==> src/rtl/chess_pkg.sv <==
// Shared constants for the chess input path: board geometry, coordinate
// width, the bit position of each board button, and the wrap-around
// stepping rule used by the cursor.
package chess_pkg;

  localparam int BOARD_SIZE = 8;
  localparam int COORD_W    = 4;
  localparam int NUM_BTNS   = 5;
  localparam int NUM_DIRS   = 4;

  localparam int BTN_UP    = 0;
  localparam int BTN_DOWN  = 1;
  localparam int BTN_LEFT  = 2;
  localparam int BTN_RIGHT = 3;
  localparam int BTN_SEL   = 4;

  // One step along an axis with wrap-around. Opposing requests in the same
  // cycle cancel, so the coordinate only moves when exactly one is active.
  function automatic logic [COORD_W-1:0] stepCoord(
    input logic [COORD_W-1:0] coord,
    input logic               dec,
    input logic               inc,
    input int                 size
  );
    logic [COORD_W-1:0] maxCoord;
    maxCoord  = COORD_W'(size - 1);
    stepCoord = coord;
    if (dec && !inc) begin
      stepCoord = (coord == '0) ? maxCoord : coord - 1'b1;
    end else if (inc && !dec) begin
      stepCoord = (coord == maxCoord) ? '0 : coord + 1'b1;
    end
  endfunction

endpackage

==> src/rtl/btn_debounce.sv <==
// One button lane: two-flop synchroniser for the raw asynchronous input,
// a stable-level debouncer, and a rising-edge detector on the accepted
// level. The level only flips after DEBOUNCE_CYCLES consecutive samples
// that disagree with it; any agreeing sample restarts the count.
module btn_debounce #(
  parameter int DEBOUNCE_CYCLES = 1000000
) (
  input  logic clk,
  input  logic rst,
  input  logic i_btn,
  output logic o_level,
  output logic o_rise
);

  localparam int CNT_W = (DEBOUNCE_CYCLES > 1) ? $clog2(DEBOUNCE_CYCLES) : 1;
  localparam logic [CNT_W-1:0] CNT_LAST = CNT_W'(DEBOUNCE_CYCLES - 1);

  logic             r_sync1;
  logic             r_sync2;
  logic             r_stable;
  logic             r_stableDly;
  logic [CNT_W-1:0] r_count;

  // Synchronise, count disagreeing samples, and accept the new level once
  // the run of disagreement is long enough; the delayed copy feeds the
  // edge detector.
  always_ff @(posedge clk) begin
    if (rst) begin
      r_sync1     <= 1'b0;
      r_sync2     <= 1'b0;
      r_stable    <= 1'b0;
      r_stableDly <= 1'b0;
      r_count     <= '0;
    end else begin
      r_sync1     <= i_btn;
      r_sync2     <= r_sync1;
      r_stableDly <= r_stable;
      if (r_sync2 != r_stable) begin
        if (r_count == CNT_LAST) begin
          r_stable <= r_sync2;
          r_count  <= '0;
        end else begin
          r_count <= r_count + 1'b1;
        end
      end else begin
        r_count <= '0;
      end
    end
  end

  assign o_level = r_stable;
  assign o_rise  = r_stable & ~r_stableDly;

endmodule

==> src/rtl/cursor_ctrl.sv <==
// Board input stage: five debounced buttons drive an 8x8 wrap-around
// cursor and a one-cycle select pulse for the game logic. Everything is
// frozen while game_over is high, but the debouncers keep tracking the
// buttons so a button held across game_over needs a fresh press.
// Optional build macro CURSOR_AUTOREPEAT_EN adds hold-to-repeat on the
// four direction buttons.
module cursor_ctrl #(
  parameter int DEBOUNCE_CYCLES = 1000000,
  parameter int BOARD_SIZE      = chess_pkg::BOARD_SIZE,
  parameter int REPEAT_DELAY    = 50000000,
  parameter int REPEAT_PERIOD   = 15000000
) (
  input  logic                          clk,
  input  logic                          rst,
  input  logic                          btn_up,
  input  logic                          btn_down,
  input  logic                          btn_left,
  input  logic                          btn_right,
  input  logic                          btn_sel,
  input  logic                          game_over,
  output logic [chess_pkg::COORD_W-1:0] cursor_x,
  output logic [chess_pkg::COORD_W-1:0] cursor_y,
  output logic                          is_pressed
);

  import chess_pkg::*;

  logic [NUM_BTNS-1:0] w_raw;
  logic [NUM_BTNS-1:0] w_level;
  logic [NUM_BTNS-1:0] w_rise;
  logic [NUM_DIRS-1:0] w_repeat;
  logic [NUM_DIRS-1:0] w_move;
  logic [COORD_W-1:0]  w_nextX;
  logic [COORD_W-1:0]  w_nextY;
  logic                w_nextPressed;
  logic [COORD_W-1:0]  r_x;
  logic [COORD_W-1:0]  r_y;
  logic                r_pressed;

  assign w_raw[BTN_UP]    = btn_up;
  assign w_raw[BTN_DOWN]  = btn_down;
  assign w_raw[BTN_LEFT]  = btn_left;
  assign w_raw[BTN_RIGHT] = btn_right;
  assign w_raw[BTN_SEL]   = btn_sel;

  for (genvar g = 0; g < NUM_BTNS; g++) begin : g_btn
    btn_debounce #(
      .DEBOUNCE_CYCLES(DEBOUNCE_CYCLES)
    ) u_debounce (
      .clk    (clk),
      .rst    (rst),
      .i_btn  (w_raw[g]),
      .o_level(w_level[g]),
      .o_rise (w_rise[g])
    );
  end

`ifdef CURSOR_AUTOREPEAT_EN
  localparam int HOLD_W = $clog2(REPEAT_DELAY + 1);
  localparam logic [HOLD_W-1:0] HOLD_FIRE   = HOLD_W'(REPEAT_DELAY);
  localparam logic [HOLD_W-1:0] HOLD_RELOAD = HOLD_W'(REPEAT_DELAY - REPEAT_PERIOD + 1);

  for (genvar d = 0; d < NUM_DIRS; d++) begin : g_hold
    logic [HOLD_W-1:0] r_hold;

    assign w_repeat[d] = w_level[d] && (r_hold == HOLD_FIRE);

    // Hold timer per direction: zero means idle. An accepted press arms it,
    // it counts while the button stays down, fires first after the initial
    // delay and then every period by reloading, and clears on release. A
    // press swallowed by game_over never arms, so it cannot repeat later.
    always_ff @(posedge clk) begin
      if (rst) begin
        r_hold <= '0;
      end else if (!w_level[d]) begin
        r_hold <= '0;
      end else if (w_rise[d]) begin
        r_hold <= game_over ? '0 : HOLD_W'(1);
      end else if (w_repeat[d]) begin
        r_hold <= HOLD_RELOAD;
      end else if (r_hold != '0) begin
        r_hold <= r_hold + 1'b1;
      end
    end
  end
`else
  assign w_repeat = '0;
`endif

  assign w_move = w_rise[NUM_DIRS-1:0] | w_repeat;

  // Next cursor and press state: both axes step independently (diagonal
  // moves allowed, opposites cancel) and select produces a single pulse;
  // game_over discards all of it.
  always_comb begin
    w_nextX       = r_x;
    w_nextY       = r_y;
    w_nextPressed = 1'b0;
    if (!game_over) begin
      w_nextX       = stepCoord(r_x, w_move[BTN_LEFT], w_move[BTN_RIGHT], BOARD_SIZE);
      w_nextY       = stepCoord(r_y, w_move[BTN_UP], w_move[BTN_DOWN], BOARD_SIZE);
      w_nextPressed = w_rise[BTN_SEL];
    end
  end

  // Registered outputs so the game logic sees clean, glitch-free values.
  always_ff @(posedge clk) begin
    if (rst) begin
      r_x       <= '0;
      r_y       <= '0;
      r_pressed <= 1'b0;
    end else begin
      r_x       <= w_nextX;
      r_y       <= w_nextY;
      r_pressed <= w_nextPressed;
    end
  end

  assign cursor_x   = r_x;
  assign cursor_y   = r_y;
  assign is_pressed = r_pressed;

endmodule

==> config.mk <==
export PLATFORM = asap7
export DESIGN_NAME = cursor_ctrl
export DESIGN_NICKNAME = d
export VERILOG_FILES = /design/src/rtl/chess_pkg.sv /design/src/rtl/btn_debounce.sv /design/src/rtl/cursor_ctrl.sv
export SDC_FILE = /design/constraint.sdc
export NUM_CORES = 1
export LEC_CHECK = 0
export BUFFER_PORTS_ARGS = -buffer_cell BUFx2_ASAP7_75t_R
export CORE_ASPECT_RATIO = 1.4
export CORE_MARGIN = 1.2
export CORE_UTILIZATION = 55
export CORNER = TC
export CTS_CLUSTER_SIZE = 28
export DETAILED_ROUTE_END_ITERATION = 16
export PLACE_DENSITY_LB_ADDON = 0.12
export SLEW_MARGIN = 10
export SYNTH_ARGS = -nofsm -noshare
export SYNTH_HDL_FRONTEND = slang
export SYNTH_HIERARCHICAL = 1
export SYNTH_MINIMUM_KEEP_SIZE = 0
export SYNTH_SLANG_ARGS = --single-unit
==> constraint.sdc <==
# times in ps, capacitances in fF
create_clock -name clk -period 270 [get_ports clk]
set_input_delay 54 -clock clk [delete_from_list [all_inputs] [get_ports clk]]
set_output_delay 54 -clock clk [all_outputs]
set_load 10 [all_outputs]
# Word level (Yosys, flattened, before mapping)
# Index checks and enable logic that the tools add are counted.
# word_totals
input_bits,8
reg_bits,129
latchBits,0
word_cells,98
mem_bits_rw,0
n_memories,0
romBits,0
out_inout_bits,9
# classes
multipliers,0
muxes,8
n_div,0
shift,0
n_lt_le_gt_ge,0
n_addsub,9
eq_ne,12
bitwise,16
n_reduce_logical,25
# op_table
op,n
"adder 20 x 1 -> 20 bit, second input constant",5
"equality test 20 bit, second input constant",5
two-way mux 4 bit,8
OR reduction 3 bit,5
AND reduction 2 bit,7
inverter 1 bit,11
"adder 4 x 1 -> 4 bit, second input constant",2
"equality test 4 x 3 -> 1 bit, second input constant",2
logical NOT 4 bit,2
"subtractor 4 x 1 -> 4 bit, second input constant",2
bitwise AND 1 bit,5
inequality test 1 bit,5
logical AND 1 bit,4
logical NOT 1 bit,4
nonzero test 2 bit,2
OR reduction 2 bit,1

# Depth between registers and ports, before layout
# Gate-level depths: netlist of run 1.
# depth
depth_word,6
ltp_mapped,6
depth_no_buf,6

# Hierarchy
# Netlist of run 1, hierarchy kept.
# modules_own_cells
mod,n_inst,seq_area_each_um2,cells_each,area_per_inst_um2
btn_debounce,5,6.998,113,17.540
cursor_ctrl,1,2.624,69,8.106

# Least setup slack after synthesis of run 1
# Ideal clock, no wire load.
# synth_path
kind,reg2reg
from,reg g_btn[0].u_debounce.r_count[0]
to,reg g_btn[0].u_debounce.r_count[19]
arrival_time_ps,229.6
n_path_buf,1
slack_ps,19.7
path_stages_with_launch,6
setup_time_ps,20.7
required_time_ps,249.3
period_less_slack_ps,250.3
cell_sequence,DFFHQNx1 OR4x1 OR2x2 BUFx6f OR5x1 AOI21x1
# synth_via
elab_chain_len,2
elab_cells_between_ends,3
classes_between,1 x add/sub; 1 x eq/ne; 1 x reduce/logical
# synth_lines
element,line,source
"start, declared",btn_debounce.sv:22,logic [CNT_W-1:0] r_count;
"start signal, assigned",btn_debounce.sv:43,r_count <= r_count + 1'b1;
"parallel branches: the longest is 2 deep, another holds adder 20 x 1 -> 20 bit",n/a,
# Parallel ways; which one is timed is not known.
# A chain may end at the register's enable or synchronous reset.

# Final worst setup path of run 1
# layout_path
from,"reg r_x[1], in the netlist cursor_x[1]"
to,out cursor_x[1] (netlist bit)
# layout_rtl
element,line,source
"start, declared",cursor_ctrl.sv:36,logic [COORD_W-1:0] r_x;
"start signal, assigned",cursor_ctrl.sv:113,r_x <= w_nextX;
"end, declared",cursor_ctrl.sv:21,"output logic [chess_pkg::COORD_W-1:0] cursor_x,"
# No word-level cell between the ends.

==> results.tsv, run 1 <==
metric	value	unit
Post-synth ARST share	0	
Mean Syn Cell Area	0.151	sq um
worst ir drop on vdd	7.46	mV
Iter 0 DRT Violations	60	
ANT cells	0	
CTS tree	built	
routability cong.	0.526	
Core Area	170	sq um
Post-Syn Nets	642	
status	complete, no violations	
Fin Hold WS	1.92	ps
unrepaired setup endpoints after global routing	no	
Worst setup SP type	flip-flop	
top_reg_cell synth	DFFHQNx1	
Worst-Skew Late Latency	86	ps
worst endpoint required time	216	ps
DPL Wire Length	1070	um
pin count of the biggest net entering global routing	18	
worst rel slew slack	0.783	
final core utilization	0.635	
FP Rows	57	
DR vias/cell	6.81	
sequential fraction of the synthesis area	0.393	
total die area	244	sq um
final max-slew violation count	0	
clock transition at the registers of the reported paths	14	ps
fill count	854	
most common cell after layout, fill and taps aside	DFFHQNx1	
Pleak	95.6	nW
most frequent cells in the layout	DFFHQNx1 (128), NOR2x1 (59), INVx1 (51)	
yosys warns	37	
antenna-violating nets left	0	
number of CTS-inserted buffers	17	
Hold Path Class	in2reg	
synth unique cells	33	
Clock Tree Buf Depth	2	
htree depth	4	
CP endpoint kind	primary output	
Vias	5687	
share of layout cells above drive strength 1	0.368	
Arr. time, crit path	208	ps
PortBufs	16	
vias in the first global route	5737	
gr usage total	0.0755	
Post-Syn Area	95.8	sq um
die width	13.6	um
final setup fails	0	
WHS Path Cells	2	
Tightest Pin Transition	69.3	ps
final hold viol count	0	
Clock Tree Root	BUFx4	
fmax	3820	MHz
Synth Instances	634	
1st-pass router iterations	2	
die height	18.0	um
clk sinks	129	
drt drc	0	
clk_skew	8.85	ps
maxcap violations	0	
Tcrit/Tclk final	0.969	
routed wire length	1430	um
Worst Path Class, Setup	reg2out	
first-pass GRT wire length	2470	um
Initial Util	0.562	
Fin Setup TNS	0	ps
Yosys reg bits	129	
Tmin final	262	ps
# IOs	17	
nets	720	
R2R cell count	5	
routed len/inst	1.71	um
total grt overflow	0	
PD cells	10800	nW/um^2
Area growth syn-to-layout	13.0	%
top fanout value on the critical path	4	
-- critical path: stages, from the launching register on --
cell and delay, ps:
DFFHQNx1 68, INVx3 14, BUFx2 39
-- path summary, 6_finish.rpt --
check / from / endpoint / slack, ps
max: cursor_x[1] / cursor_x[1] / 8
min: rst / g_btn[1].u_debounce/r_sync2 / 2
max reg2reg: g_btn[1].u_debounce/r_count[1] / g_btn[1].u_debounce/r_count[14] / 15
min reg2reg: g_btn[2].u_debounce/r_sync1 / g_btn[2].u_debounce/r_sync2 / 49
-- cells by family (layout without fill, tap and decap cells) --
group	after synthesis	after routing	synth area share
AOI/OAI and AO/OA	108	108	0.163
xor gates and xnor gates	47	47	0.0787
buffers and inverters	72	159	0.0519
DFF	129	129	0.393
and+or+nand+nor	278	278	0.314
-- flip-flops by register name, indices dropped and copies added (netlist names) --
name,count
cursor_x,4
g_btn.u_debounce/o_level,5
cursor_y,4
g_btn.u_debounce/r_count,100
is_pressed,1
g_btn.u_debounce/r_sync1,5
g_btn.u_debounce/r_stableDly,5
g_btn.u_debounce/r_sync2,5
-- routing by layer --
metal | vias up | global-route usage | routed length [um]
M5 | 0 | 0.0203 | 26
M1 | 2387 | - | -
M6 | 0 | 0 | 0
M2 | 3152 | 0.149 | 528
M3 | 125 | 0.173 | 817
M4 | 23 | 0.0199 | 53
M7 | - | 0 | 0
-- stage by stage --
| stage | area [sq um] | setup slack, ps | total power [mW] | cells |
|---|---|---|---|---|
| final | 108 | 8.41 | 1.17 | 835 |
| after global routing | 108 | 1.07 | 1.20 | 835 |
| after CTS | 108 | 0.844 | 1.18 | 831 |
| after detailed placement | 103 | 17.5 | 0.618 | 798 |
| after global placement | 103 | 20.9 | 0.617 | 798 |
| after floorplan | 95.8 | 19.7 | 0.610 | 634 |
-- repair_timing --
item / CTS / global route
hold buffers: 5 / 0
endpoints found under the hold margin: 5 / 0
resized for setup: 1 / 2
setup buffers: 0 / 4
gates cloned: 0 / 0
endpoints found under the setup margin: 1 / 4
-- Yosys cell counts (15+ instances only) --
| cell type | count | area (sq um) |
|---|---|---|
| OR4x1 | 39 | 3.98 |
| AND4x1 | 25 | 2.55 |
| NOR2x1 | 59 | 5.16 |
| OR2x2 | 15 | 1.31 |
| XNOR2x2 | 37 | 5.93 |
| NAND2x1 | 19 | 1.66 |
| NOR2x2 | 25 | 3.65 |
| AO31x2 | 15 | 3.50 |
| OA21x2 | 17 | 1.74 |
| AO21x1 | 18 | 1.57 |
| AND2x2 | 15 | 1.31 |
| AOI21x1 | 20 | 2.33 |
| INVx1 | 51 | 2.23 |
| AOI211x1 | 19 | 3.32 |
| OR3x1 | 41 | 3.59 |
| DFFHQNx1 | 129 | 37.6 |
-- power breakdown --
part | leakage (nW) | total, mW | switching [mW] | internal [mW]
logic | 60.2 | 0.0286 | 0.0176 | 0.0109
clock network | 7.14 | 0.571 | 0.214 | 0.357
registers | 28.3 | 0.573 | 0.00184 | 0.572
total | 95.6 | 1.17 | 0.233 | 0.940
-- area by class of cell --
class | instances | area, sq um | share of cell area
multi-input combinational | 433 | 53.2 | 0.492
sequential | 129 | 37.6 | 0.348
timing repair buffer | 71 | 6.34 | 0.0586
clock buffer | 25 | 4.71 | 0.0435
tap | 114 | 3.32 | 0.0307
inverter | 60 | 2.78 | 0.0257
clock inverter | 3 | 0.219 | 0.00202
No activity file was read; power rests on OpenSTA's default activity.
==> inputs of run 2 (changes only) <==
--- a/config.mk
+++ b/config.mk
@@ -12,7 +12,9 @@
 export CORNER = TC
 export CTS_CLUSTER_SIZE = 28
 export DETAILED_ROUTE_END_ITERATION = 16
+export HOLD_SLACK_MARGIN = 2.0
 export PLACE_DENSITY_LB_ADDON = 0.12
+export SKIP_CTS_REPAIR_TIMING = 1
 export SLEW_MARGIN = 10
 export SYNTH_ARGS = -nofsm -noshare
 export SYNTH_HDL_FRONTEND = slang
==> constraint.sdc (replaced) <==
# times in ps, capacitances in fF
create_clock -name clk -period 270 [get_ports clk]
set_input_delay 54 -clock clk [delete_from_list [all_inputs] [get_ports clk]]
set_output_delay 54 -clock clk [all_outputs]
set_load 0.5 [all_outputs]
==> results.tsv, run 2 (synthesis results as in run 1) <==
metric	value	unit	change
status	complete, no violations		
total grt overflow	0		unchanged
fmax	3930	MHz	+2.8%
maxcap violations	0		unchanged
die width	13.6	um	unchanged
Comb power frac	0.025		about the same
worst ir drop on vdd	7.45	mV	about the same
routability cong.	0.526		unchanged
top fanout value on the critical path	7		+3
Vias	5689		+0.035%
routed wire length	1420	um	about the same
drt drc	0		unchanged
DR top layer	M5		
final hold viol count	0		unchanged
Tcrit/Tclk final	0.943		-0.0260
Fin Setup TNS	0	ps	unchanged
sw frac	0.199		about the same
Placement Cell Area	103	sq um	unchanged
final setup fails	0		unchanged
Core Area	170	sq um	unchanged
Pleak	94.8	nW	-0.93%
Area growth syn-to-layout	12.7	%	
PD cells	10900	nW/um^2	+0.27%
unrepaired setup endpoints after global routing	no		
Hold Path Class	in2reg		
dpl ws	17.5	ps	unchanged
Fin Hold WS	6.82	ps	+4.90 ps
post-route cell area	108	sq um	-0.23%
Arr. time, crit path	331	ps	+123 ps
# IOs	17		unchanged
DR vias/cell	6.83		+0.28%
Iter 0 DRT Violations	69		+15%
Worst setup SP type	flip-flop		
number of CTS-inserted buffers	17		unchanged
worst rel slew slack	0.784		about the same
htree depth	4		unchanged
CTS tree	built		
routed len/inst	1.71	um	+0.17%
DPL Wire Length	1070	um	unchanged
clk sinks	129		unchanged
gr usage total	0.0754		-0.000140
clock transition at the registers of the reported paths	14	ps	about the same
Clock Tree Root	BUFx4		
most frequent cells in the layout	DFFHQNx1 (129), NOR2x1 (59), INVx1 (51)		
PortBufs	16		unchanged
worst endpoint required time	346	ps	+130 ps
post-route M2 wirelength	531	um	+0.57%
1st-pass router iterations	2		unchanged
first-pass GRT wire length	2470	um	-0.24%
largest register by flop count	g_btn.u_debounce/r_count		
R2R cell count	5		unchanged
clock network fraction of design power	0.487		about the same
Reg power frac	0.488		about the same
Tmin final	255	ps	-7.02 ps
Tightest Pin Transition	69.2	ps	-0.169 ps
die height	18.0	um	unchanged
Worst Path Class, Setup	reg2reg		
sw power	234	uW	about the same
most common cell after layout, fill and taps aside	DFFHQNx1		
P_int	940	uW	about the same
CP cell instances	OR5x2 > NOR2x2 > AO31x2 > BUFx6f > NOR3x2		
worst setup margin	15.4	ps	+7.02 ps
DR WL M3	819	um	+0.24%
CP endpoint kind	flip-flop		
Clock Tree Buf Depth	2		unchanged
share of layout cells above drive strength 1	0.364		-0.00315
Largest register FFs	100		unchanged
WHS Path Cells	3		+1
max incr delay on CP	70	ps	+3 ps
Worst-Skew Late Latency	86	ps	about the same
nets	718		-0.28%
vias in the first global route	5701		-0.63%
pin count of the biggest net entering global routing	18		unchanged
Slowest cell on crit path	OR5x2		
Initial Util	0.562		unchanged
FP Rows	57		unchanged
final max-slew violation count	0		unchanged
clk_skew	8.82	ps	-0.0291 ps
total die area	244	sq um	unchanged
ANT cells	0		unchanged
antenna-violating nets left	0		unchanged
Routed M4 length	48	um	-9.4%
==> run 2: final cells by class <==
cell class	instances	area, sq um
clock buffers	25	4.71
clock inverters	3	0.219
fillers	858	62.4
inverters	60	2.78
multi-input cells	433	53.2
flip-flops and latches	129	37.6
well taps	114	3.32
repair buffers	69	6.11
==> run 2: power groups by stage <==
stage	clock network [mW]	logic [mW]	registers, mW
finish	0.571	0.0291	0.573
global route	0.598	0.0306	0.573
CTS	0.580	0.0277	0.573
detailed placement	0	0.0277	0.590
global placement	0	0.0275	0.590
floorplan	0	0.0197	0.590
==> run 2: path summary, 6_finish.rpt <==
kind,slack (ps),to,from
max,15,g_btn[1].u_debounce/r_count[14],g_btn[1].u_debounce/r_count[1]
min,7,g_btn[1].u_debounce/r_sync1,btn_down
max reg2reg,15,g_btn[1].u_debounce/r_count[14],g_btn[1].u_debounce/r_count[1]
min reg2reg,49,g_btn[2].u_debounce/r_sync2,g_btn[2].u_debounce/r_sync1
==> run 2: stage by stage <==
stage	total power, mW	utilization	instances
detailed placement	0.618	0.602	798
floorplan	0.610	-	634
global placement	0.617	0.602	798
CTS	1.18	0.631	826
global route	1.20	0.634	833
finish	1.17	0.634	833
==> run 2: worst max-delay path, delay by kind of cell, from the launching register on <==
family,cells,cell delay (ps)
AO/OA/AOI/OAI,1,43
flip-flops,1,66
buffers and inverters,1,31
AND/OR/NAND/NOR,3,104
==> run 2: metal layers <==
| metal | track usage | vias up |
|---|---|---|
| M7 | 0 | - |
| M6 | 0 | 0 |
| M5 | 0.0210 | 0 |
| M4 | 0.0204 | 23 |
| M3 | 0.172 | 109 |
| M2 | 0.149 | 3174 |
| M1 | - | 2383 |
==> inputs of run 3 (changes only) <==
--- a/config.mk
+++ b/config.mk
@@ -18,6 +18,4 @@
 export SLEW_MARGIN = 10
 export SYNTH_ARGS = -nofsm -noshare
 export SYNTH_HDL_FRONTEND = slang
-export SYNTH_HIERARCHICAL = 1
-export SYNTH_MINIMUM_KEEP_SIZE = 0
 export SYNTH_SLANG_ARGS = --single-unit
==> results.tsv, run 3 <==
metric	value	unit	change
status	complete, but fails checks		
failing checks	setup timing		
Pleak	110	nW	+16%
nets	730		+1.7%
Mean Syn Cell Area	0.140	sq um	-7.1%
Area growth syn-to-layout	29.3	%	
Tcrit/Tclk final	1.14		+0.197
clock network fraction of design power	0.500		+0.013
PD cells	11900	nW/um^2	+9.1%
Clock Tree Root	BUFx4		
clock transition at the registers of the reported paths	14	ps	about the same
gr usage total	0.0761		+0.000750
share of layout cells above drive strength 1	0.421		+0.0566
Vias	5303		-6.8%
total die area	205	sq um	-16%
Global Route M4 Usage	0.0229		+0.00256
Hold Path Class	in2reg		
most common cell in the netlist	DFFHQNx1		
Tmin final	308	ps	+53.2 ps
maxcap violations	0		unchanged
grt peak-use layer	M3		
first-pass GRT wire length	2080	um	-16%
htree depth	4		unchanged
Area contributors post-synth	DFFHQNx1 (48%), AND3x1 (9.3%), NAND2x1 (7.1%), OR3x1 (4.7%), XOR2x2 (4.1%)		
top_reg_cell synth	DFFHQNx1		
DR vias/cell	6.34		-7.1%
Synth top area share	0.483		+0.0901
vias in the first global route	5116		-10%
synth unique cells	22		-33%
RR Endpoint	g_btn[0].u_debounce.r_count[16]		
antenna-violating nets left	0		unchanged
sw frac	0.192		-0.00655
Yosys top cell by area	DFFHQNx1		
Arr. time, crit path	379	ps	+48 ps
synth cell count leaders	DFFHQNx1 (129), AND3x1 (83), NAND2x1 (63)		
most common cell after layout, fill and taps aside	DFFHQNx1		
worst ir drop on vdd	6.02	mV	-19%
final setup fails	85		+85
die height	16.5	um	-8.5%
# IOs	17		unchanged
routed wire length	1280	um	-10%
Post-synth ARST share	0		unchanged
Worst setup SP type	flip-flop		
R2R cell count	6		+1
clk_skew	7.54	ps	-1.28 ps
yosys warns	1		-97%
flop-to-flop setup slack	-38	ps	-53 ps
Iter 0 DRT Violations	63		-8.7%
Largest register FFs	100		unchanged
worst endpoint required time	341	ps	-5 ps
worst rel slew slack	0.696		-0.0879
Worst Path Class, Setup	reg2reg		
Post-Syn Area	77.9	sq um	-19%
die width	12.5	um	-8.1%
Post-Syn Nets	563		-12%
PortBufs	16		unchanged
unrepaired setup endpoints after global routing	yes		
largest register by flop count	g_btn.u_debounce.r_count		
sw power	230	uW	-1.5%
Reg power frac	0.480		-0.008
routability cong.	0.524		-0.51%
worst setup margin	-37.8	ps	-53.2 ps
Yosys reg bits	129		unchanged
fmax	3250	MHz	-17%
DPL Wire Length	877	um	-18%
FP Rows	51		-11%
total grt overflow	0		unchanged
M2 usage	0.150		+0.00154
1st-pass router iterations	2		unchanged
Initial Util	0.567		+0.00416
CTS tree	built		
final core utilization	0.732		+0.0987
total power	1.20	mW	+1.8%
Worst-Skew Late Latency	85	ps	about the same
final max-slew violation count	0		unchanged
clk sinks	129		unchanged
P_int	965	uW	+2.7%
top fanout value on the critical path	6		-1
Min-Delay Startpoint	game_over		
sequential fraction of the synthesis area	0.483		+0.0901
CP endpoint kind	flip-flop		
WHS Path Cells	4		+1
drt drc	0		unchanged
final hold viol count	0		unchanged
ANT cells	0		unchanged
Worst Hold End	is_pressed		
number of CTS-inserted buffers	17		unchanged
reg-to-reg startpoint	g_btn[0].u_debounce.r_count[0]		
Tightest Pin Transition	97.3	ps	+28.1 ps
fill count	683		-20%
pin count of the biggest net entering global routing	21		+3
most frequent cells in the layout	DFFHQNx1 (129), BUFx3 (122), AND3x1 (82)		
Synth Instances	555		-12%
Comb power frac	0.020		-0.005
Core Area	138	sq um	-19%
routed len/inst	1.53	um	-10%
crit path from	g_btn[0].u_debounce.r_count[0]		
GR M3 Demand/Resource	0.166		-0.00616
Clock Tree Buf Depth	2		unchanged
## run 3: cell count changes after synthesis, moves of 16 or more
cell and change:
AND3x1 +80, AND4x1 -16, AO21x1 -18, AOI21x1 -17
INVx1 -18, NAND2x1 +44, NOR2x1 -45, NOR2x2 -25
OR4x1 -22, XNOR2x2 -26
## run 3: area by class of cell
class | count | area [sq um] | share of cell area
Clock buffer | 30 | 5.21 | 0.0517
Inverter | 33 | 1.44 | 0.0143
Multi-Input combinational cell | 383 | 39.5 | 0.392
Tap cell | 102 | 2.97 | 0.0295
Sequential cell | 129 | 37.6 | 0.373
Timing Repair Buffer | 158 | 14.0 | 0.138
Clock inverter | 1 | 0.0729 | 0.000723
## run 3: cell families (layout without fill, tap and decap cells)
family          Yosys count  in the layout  share of synthesized area
xor+xnor                 31             31                     0.0638
flops                   129            129                      0.483
compound gates           46             49                     0.0707
buf+inv                  49            222                     0.0339
simple gates            300            303                      0.349
## run 3: routing by layer
metal | wire, um | vias to the layer above
M2 | 479 | 2891
M3 | 712 | 134
M1 | - | 2249
M7 | 0 | -
M4 | 59 | 29
M6 | 0 | 0
M5 | 30 | 0
## run 3: critical path, stage by stage, from the launching register on
cell	delay [ps]
DFFHQNx1	66
OR5x1	51
OR4x1	43
OR5x1	53
BUFx3	28
XOR2x2	34
AND2x2	19
## run 3: metrics by stage
stage               hold slack, ps  instance area [sq um]  worst slack, ps  std cells  setup TNS (ps)
floorplan                     48.3                   78.8            -76.9        555           -1585
global placement              49.1                   90.8            -43.4        765           -1313
detailed placement            49.2                   90.8            -46.9        765           -1568
CTS                          -12.2                   96.1            -45.8        796           -1868
global route                  17.3                    101            -46.6        836           -2237
finish                        18.6                    101            -37.8        836           -1621
## run 3: worst max-delay path by stage
| stage | endpoint | slack, ps | cells past startpoint |
|---|---|---|---|
| global route | g_btn[0].u_debounce.r_count[16] | -47 | 6 |
| global placement | g_btn[2].u_debounce.r_count[16] | -43 | 6 |
| floorplan | g_btn[0].u_debounce.r_count[18] | -77 | 7 |
| detailed placement | g_btn[2].u_debounce.r_count[16] | -47 | 6 |
| CTS | g_btn[2].u_debounce.r_count[16] | -46 | 6 |
| finish | g_btn[0].u_debounce.r_count[16] | -38 | 6 |
## run 3: power groups by stage
stage          combinational (mW)  clock, mW  sequential [mW]
2_1_floorplan              0.0142          0            0.590
3_3_place_gp               0.0182          0            0.590
3_5_place_dp               0.0184          0            0.590
4_1_cts                    0.0185      0.603            0.573
5_1_grt                    0.0254      0.621            0.572
6_report                   0.0243      0.598            0.573
